`config.mk`:
```
export PLATFORM = asap7
export DESIGN_NAME = digit_scan
export DESIGN_NICKNAME = d
export VERILOG_FILES = /design/src/rtl/digit_scan.sv
export SDC_FILE = /design/constraint.sdc
export NUM_CORES = 1
export LEC_CHECK = 0
export BUFFER_PORTS_ARGS = -buffer_cell BUFx4_ASAP7_75t_R
export CAP_MARGIN = 20
export CORE_ASPECT_RATIO = 1.75
export CORE_UTILIZATION = 62
export CORNER = WC
export DETAILED_ROUTE_END_ITERATION = 8
export PLACE_DENSITY_LB_ADDON = 0.25
export SETUP_SLACK_MARGIN = 30.0
export SYNTH_ARGS = -nofsm -noshare
export SYNTH_HDL_FRONTEND = slang
export SYNTH_SLANG_ARGS = --single-unit
export TNS_END_PERCENT = 5
```
`constraint.sdc`:
```
# times in ps, capacitances in fF
create_clock -name clk -period 1395 [get_ports clk]
set_clock_uncertainty 15 [all_clocks]
set_input_delay 209.25 -clock clk [delete_from_list [all_inputs] [get_ports clk]]
set_output_delay 209.25 -clock clk [all_outputs]
set_load 1 [all_outputs]
```
`src/rtl/digit_scan.sv`:
```
// Six-digit multiplexed display scanner: one digit per SCAN_DIV clocks, a blank cycle on every
// digit change, frame-latched digit data. Optional build macro: LEAD_ZERO_BLANK_EN.
`timescale 1ns/1ps
module digit_scan #(
  parameter int unsigned SCAN_DIV = 50000
) (
  input  logic        clk,
  input  logic        rst_n,
  input  logic [23:0] digits_i,
  output logic [3:0]  count,
  output logic [5:0]  dig_en,
  output logic        frame_o
);

  localparam logic [15:0] DIV_LAST = 16'(SCAN_DIV - 1);
  localparam logic [2:0]  IDX_LAST = 3'd5;

  logic [15:0] pre_cnt_q, pre_cnt_d;
  logic [2:0]  idx_q, idx_d, idx_nx;
  logic [23:0] shadow_q, shadow_d;
  logic [3:0]  count_q, count_d, nib;
  logic [5:0]  dig_en_q, dig_en_d;
  logic        frame_q, frame_d;
  logic        tick, wrap;

  always_comb begin
    tick   = (pre_cnt_q == DIV_LAST);
    // Indices 6..7 are unreachable but fold back to 0 like a normal wrap.
    wrap   = (idx_q >= IDX_LAST);
    idx_nx = wrap ? 3'd0 : idx_q + 3'd1;

    // The new frame's digit 0 bypasses the shadow, which loads on this same edge.
    nib = 4'h0;
    case (idx_nx)
      3'd0:    nib = digits_i[3:0];
      3'd1:    nib = shadow_q[7:4];
      3'd2:    nib = shadow_q[11:8];
      3'd3:    nib = shadow_q[15:12];
      3'd4:    nib = shadow_q[19:16];
      3'd5:    nib = shadow_q[23:20];
      default: nib = 4'h0;
    endcase
`ifdef LEAD_ZERO_BLANK_EN
    if (idx_nx == IDX_LAST && nib == 4'h0) nib = 4'hF;
`endif

    pre_cnt_d = tick ? 16'd0 : pre_cnt_q + 16'd1;
    idx_d     = tick ? idx_nx : idx_q;
    shadow_d  = (tick && idx_q == IDX_LAST) ? digits_i : shadow_q;
    count_d   = tick ? nib : count_q;
    // Blanking on the change edge; afterwards the enable trails count by one cycle.
    dig_en_d  = tick ? 6'h3F : ~(6'd1 << idx_q);
    frame_d   = tick && (idx_q == IDX_LAST);
  end

  always_ff @(posedge clk or negedge rst_n) begin
    if (!rst_n) begin
      pre_cnt_q <= 16'd0;
      idx_q     <= 3'd0;
      shadow_q  <= 24'd0;
      count_q   <= 4'h0;
      dig_en_q  <= 6'h3F;
      frame_q   <= 1'b0;
    end else begin
      pre_cnt_q <= pre_cnt_d;
      idx_q     <= idx_d;
      shadow_q  <= shadow_d;
      count_q   <= count_d;
      dig_en_q  <= dig_en_d;
      frame_q   <= frame_d;
    end
  end

  assign count   = count_q;
  assign dig_en  = dig_en_q;
  assign frame_o = frame_q;

endmodule

```
==> results_dict.tcl, run 1 <==
set metrics [dict create \
    route.detailed.wl_per_inst_um 1.504 \
    grt_remaining_overflow 0 \
    worst_setup_path_start_kind "register" \
    drv_slew 0 \
    core-area_um2 55.11 \
    ys_top_cells_by_area "DFFASRHQNx1_ASAP7_75t_R (53%), NAND2x1_ASAP7_75t_R (7.3%), OA21x2_ASAP7_75t_R (6.6%)" \
    synth_cell_types 29 \
    synth_seq_area_share_pct 53.02 \
    diodes 0 \
    grt_pass1_vias 2318 \
    critPathCaptureType "register" \
    clkSinkCount 50 \
    cp_max_fo 40 \
    post-route-min-period_ps 629.1 \
    m4_wl_um 41 \
    cts-buffers-inserted 5 \
    io_buffers 36 \
    synth_ff_type "DFFASRHQNx1_ASAP7_75t_R" \
    cts_buffer_depth 2 \
    max_clock_freq_mhz 1590 \
    drt-vias-per-instance 5.834 \
    cts_resized 0 \
    post-synth-top-count-cell "DFFASRHQNx1_ASAP7_75t_R" \
    drv.max_cap_violation_count 0 \
    drive_gt1_share_pct 31.35 \
    slew-limit-headroom_pct 18.21 \
    wirelength_m2_um 173 \
    die-width_um 7.740 \
    start_util_pct 64.87 \
    grt_max_degree 51 \
    place.detailed.hpwl_um 452.3 \
    critical_path_required_ps 1439 \
    final_min_period_over_clock_period_pct 45.10 \
    detailroute.wirelength.m3_um 351 \
    netlist_top_cells_count "DFFASRHQNx1_ASAP7_75t_R (50), NAND2x1_ASAP7_75t_R (30), INVx1_ASAP7_75t_R (29)" \
    cts_tree "done" \
    syn-instance-count 236 \
    static-leakage-power_nw 490.5 \
    vias 2281 \
    timing.final.hold_violations 0 \
    first_pass_grt_wire_length_um 1007 \
    power.density_nw_per_um2 922.7 \
    placed_cell_count 383 \
    dieArea_um2 93.23 \
    syn_area_per_cell_um2 0.1515 \
    finalWirelength_um 588 \
    post-route-drc-count 0 \
    dieHeight_um 12.05 \
    detailedRoute.firstIterationViolations 48 \
    vdd_ir_drop_max_v 0.0008290 \
    area_delta_synth_final_pct 22.10 \
    cts_root_buf "BUFx2_ASAP7_75t_R" \
    seq_cells_post_synth 50 \
    cts-htree-levels 2 \
    number_of_filler_instances_in_the_final_layout 271 \
    drt_pre_antenna_iters 4 \
    layout.nets 344 \
    final_cell_count_no_fill 391 \
    rsz0062_at_grt "no" \
    synthesis.area_um2 35.75 \
    cts_setup_buffers 0 \
    netlist.area_leader.share_pct 53.02 \
    gp_congestion 0.5028 \
    clk-insertion-delay-late_ps 85 \
    top_level_ports 37 \
    hold_class "register to register" \
    drt.antenna.violating_nets 0 \
    path_class "register to register" \
    synth_warnings 1 \
    grt_usage_pct 8.254 \
    cts_hold_repair.buffers 0 \
    setup_tns_ps 0 \
    setup_viol 0 \
    clk_pin_slew_ps 63 \
    worstMarginPinSlew_ps 261.7 \
    synth_top_area_cell "DFFASRHQNx1_ASAP7_75t_R" \
    crit_arrival_ps 673 \
    hold_ws_ps 69.32 \
    asyncSetResetFlopFracSynth_pct 100.0 \
    run_status "finished clean" \
    row_count 36 \
]
through the flow:
stage	cell area (um2)	worst slack [ps]	power, mW	utilization (%)
after floorplan	37.89	931.9	0.02150	-
after CTS	43.65	770.8	0.04039	79.21
after global placement	42.84	786.3	0.02363	77.72
after detailed placement	42.84	778.3	0.02365	77.72
final	43.65	765.9	0.04028	79.21
after global routing	43.65	744.9	0.04156	79.21
logic make-up after synthesis:
kind of cell	count (synthesis)	share of synthesized area [%]
buffers and inverters	41	6.240
DFF	50	53.02
other	1	0.1223
AOI/OAI and AO/OA	47	14.19
xor gates and xnor gates	8	3.589
and+or+nand+nor	89	22.84
placed cells by master, fill, tap and decap left out:
master and n:
AND2x2_ASAP7_75t_R 8, AND3x1_ASAP7_75t_R 4, AND4x1_ASAP7_75t_R 2, AO21x1_ASAP7_75t_R 5, AO21x2_ASAP7_75t_R 1, AO32x1_ASAP7_75t_R 2
AOI211x1_ASAP7_75t_R 1, AOI21x1_ASAP7_75t_R 3, BUFx10_ASAP7_75t_R 1, BUFx2_ASAP7_75t_R 7, BUFx4_ASAP7_75t_R 36, BUFx8_ASAP7_75t_R 1
DFFASRHQNx1_ASAP7_75t_R 50, INVx1_ASAP7_75t_R 29, INVx2_ASAP7_75t_R 1, NAND2x1_ASAP7_75t_R 30, NOR2x1_ASAP7_75t_R 7, NOR3x1_ASAP7_75t_R 1
OA211x2_ASAP7_75t_R 7, OA21x2_ASAP7_75t_R 23, OA33x2_ASAP7_75t_R 1, OAI21x1_ASAP7_75t_R 4, OR2x2_ASAP7_75t_R 5, OR3x1_ASAP7_75t_R 16
OR3x2_ASAP7_75t_R 1, OR4x1_ASAP7_75t_R 12, OR5x1_ASAP7_75t_R 3, TIEHIx1_ASAP7_75t_R 50, XNOR2x2_ASAP7_75t_R 4, XOR2x2_ASAP7_75t_R 4
final cells by class:
type                            count  area (um2)  share of cell area, %
Clock buffer                        8      0.8165                  1.870
Inverter                           30       1.327                  3.039
Multi-Input combinational cell    144       14.52                  33.27
Sequential cell                    50       18.95                  43.42
Tap cell                           72       2.100                  4.810
Tie cell                           50       2.187                  5.010
Timing Repair Buffer               37       3.747                  8.584
power by group:
| group | internal, mW | switching, mW |
|---|---|---|
| logic | 0.00126 | 0.00159 |
| clock network | 0.00766 | 0.00962 |
| registers | 0.0197 | 0 |
worst max-delay path, cell delays in order (launching register included):
cell and delay (ps):
DFFASRHQNx1_ASAP7_75t_R 193, INVx2_ASAP7_75t_R 69, OR3x1_ASAP7_75t_R 66, OR4x1_ASAP7_75t_R 61, BUFx2_ASAP7_75t_R 108, NAND2x1_ASAP7_75t_R 47, OA21x2_ASAP7_75t_R 40
state kept, by name, summed over array words and instances (netlist names):
register,flops
shadow_q,20
pre_cnt_q,16
dig_en,6
count,4
idx_q,3
frame_o,1
worst paths after layout:
check	from	to	slack, ps	cells past startpoint
setup / recovery	idx_q[1]$_DFFE_PN0P_	shadow_q[10]$_DFFE_PN0P_	766	6
min in group asynchronous	rst_n	shadow_q[21]$_DFFE_PN0P_	127	1
max in group asynchronous	rst_n	dig_en[4]$_DFF_PN1_	1120	1
hold reg to reg	count[0]$_DFFE_PN0P_	count[0]$_DFFE_PN0P_	69	1
hold / removal	count[0]$_DFFE_PN0P_	count[0]$_DFFE_PN0P_	69	1
setup reg to reg	idx_q[1]$_DFFE_PN0P_	shadow_q[10]$_DFFE_PN0P_	766	6
metal layers:
layer  global-route usage, %  up-vias  part of all wire [%]
M6                         0        0                     0
M4                     2.835       26                   7.0
M7                         0        -                     0
M2                     14.73     1248                    29
M3                     19.24      107                    60
M1                         -      900                     -
M5                     2.920        0                   3.7
Power figures use the tool's default switching activity.
==> inputs of run 2 (changes only) <==
--- a/config.mk
+++ b/config.mk
@@ -8,7 +8,7 @@
 export BUFFER_PORTS_ARGS = -buffer_cell BUFx4_ASAP7_75t_R
 export CAP_MARGIN = 20
 export CORE_ASPECT_RATIO = 1.75
-export CORE_UTILIZATION = 62
+export CORE_UTILIZATION = 58
 export CORNER = WC
 export DETAILED_ROUTE_END_ITERATION = 8
 export PLACE_DENSITY_LB_ADDON = 0.25
==> constraint.sdc (replaced) <==
# times in ps, capacitances in fF
create_clock -name clk -period 660 [get_ports clk]
set_clock_uncertainty 15 [all_clocks]
set_input_delay 99 -clock clk [delete_from_list [all_inputs] [get_ports clk]]
set_output_delay 99 -clock clk [all_outputs]
set_load 1 [all_outputs]
==> results_dict.tcl, run 2 (synthesized netlist as in run 1, its figures left out) <==
set metrics [dict create \
    ff2ff_setup_slack_ps 135 \
    setup_viol 0 \
    r2r.worst_path.cells 6 \
    gp_congestion 0.5153 \
    row_count 38 \
    largest_register_ffs 20 \
    drv.max_cap_violation_count 0 \
    hold_ws_ps 24.34 \
    detailedRoute.firstIterationViolations 55 \
    crit_arrival_ps 569 \
    grt_max_degree 51 \
    hold_class "primary input to asynchronous set/reset pin" \
    totalPowerFinal_mw 0.07893 \
    area_delta_synth_final_pct 22.72 \
    post-route-min-period_ps 525.1 \
    grt_usage_pct 8.458 \
    path_class "register to register" \
    dieHeight_um 12.39 \
    cp_max_fo 40 \
    diodes 0 \
    regArea_um2 18.95 \
    die-width_um 7.934 \
    drt-vias-per-instance 5.892 \
    cts_setup_buffers 0 \
    start_util_pct 59.20 \
    grt_remaining_overflow 0 \
    vias 2345 \
    drive_gt1_share_pct 31.99 \
    top_register "shadow_q" \
    clk_pin_slew_ps 63 \
    cts-buffers-inserted 5 \
    cts_buffer_depth 2 \
    run_status "finished clean" \
    vdd_ir_drop_max_v 0.001552 \
    rsz0062_at_grt "no" \
    worstMarginPinSlew_ps 180.4 \
    grt_pass1_vias 2309 \
    final_min_period_over_clock_period_pct 79.56 \
    timing.rr.end "shadow_q[23]$_DFFE_PN0P_" \
    dieArea_um2 98.26 \
    setup_tns_ps 0 \
    post-route-drc-count 0 \
    slew-limit-headroom_pct 43.62 \
    static-leakage-power_nw 493.4 \
    max_clock_freq_mhz 1904 \
    drv_slew 0 \
    drt.antenna.violating_nets 0 \
    top_level_ports 37 \
    layout.nets 348 \
    worst_setup_path_start_kind "register" \
    route.detailed.wl_per_inst_um 1.520 \
    cts_root_buf "BUFx2_ASAP7_75t_R" \
    place.detailed.hpwl_um 460.4 \
    cts_hold_repair.buffers 0 \
    core-area_um2 60.39 \
    drt_pre_antenna_iters 4 \
    reg2reg_from "pre_cnt_q[0]$_DFF_PN0_" \
    clk-insertion-delay-late_ps 86 \
    cts_tree "done" \
    clkSinkCount 50 \
    cts-htree-levels 2 \
    io_buffers 36 \
    critical_path_required_ps 704 \
    finalWirelength_um 605 \
    number_of_filler_instances_in_the_final_layout 339 \
    critPathCaptureType "register" \
    timing.final.hold_violations 0 \
    most_used_cells_in_the_layout_excluding_fill_and_tap_cells "DFFASRHQNx1_ASAP7_75t_R (50), TIEHIx1_ASAP7_75t_R (50), BUFx4_ASAP7_75t_R (36)" \
    first_pass_grt_wire_length_um 1035 \
    cts_resized 0 \
    power.density_nw_per_um2 1799 \
    multi_input_area_um2 14.52 \
]
-- run 2: metal layers --
layer | GRT usage, % | up-vias | part of all wire, % | wire [um]
M7 | 0 | - | 0 | 0
M6 | 0 | 0 | 0 | 0
M5 | 3.093 | 0 | 3.6 | 22
M4 | 2.858 | 23 | 7.3 | 44
M3 | 18.81 | 110 | 58 | 348
M2 | 16.48 | 1305 | 31 | 190
M1 | - | 907 | - | -
-- run 2: stage by stage --
step	utilization [%]	cells	setup WS, ps	instance area [um2]
global route	72.65	398	121.1	43.87
global placement	71.63	391	154.9	43.26
CTS	72.65	398	136.7	43.87
finish	72.65	398	134.9	43.87
floorplan	-	285	196.9	37.89
detailed placement	71.63	391	146.8	43.26
-- run 2: worst max path at each step --
stage                                       from  depth (start not counted)  slack [ps]                       end
after floorplan           pre_cnt_q[0]$_DFF_PN0_                          6         197   shadow_q[6]$_DFFE_PN0P_
after global placement    pre_cnt_q[0]$_DFF_PN0_                          6         155  shadow_q[18]$_DFFE_PN0P_
after detailed placement  pre_cnt_q[0]$_DFF_PN0_                          6         147  shadow_q[23]$_DFFE_PN0P_
after CTS                 pre_cnt_q[0]$_DFF_PN0_                          6         137  shadow_q[23]$_DFFE_PN0P_
after global routing      pre_cnt_q[0]$_DFF_PN0_                          6         121  shadow_q[23]$_DFFE_PN0P_
final                     pre_cnt_q[0]$_DFF_PN0_                          6         135  shadow_q[23]$_DFFE_PN0P_
-- run 2: critical path, stage by stage (launching register included) --
cell	delay, ps
DFFASRHQNx1_ASAP7_75t_R	132
OR4x1_ASAP7_75t_R	72
OR4x1_ASAP7_75t_R	59
OR4x1_ASAP7_75t_R	59
BUFx3_ASAP7_75t_R	81
NAND2x1_ASAP7_75t_R	38
OA21x2_ASAP7_75t_R	38
-- run 2: layout make-up --
class                      count  area share, %
sequential                    50          43.20
multi-input combinational    144          33.10
clock inverter                 1         0.1662
inverter                      30          3.024
tie                           50          4.985
clock buffer                   6          1.230
tap                           76          5.052
timing repair buffer          41          9.239
-- run 2: where the power goes --
group | total (mW) | internal, mW | switching, mW
clock | 0.0309 | 0.0106 | 0.0202
combinational | 0.00640 | 0.00265 | 0.00336
sequential | 0.0417 | 0.0416 | 0
total | 0.0789 | 0.0548 | 0.0236
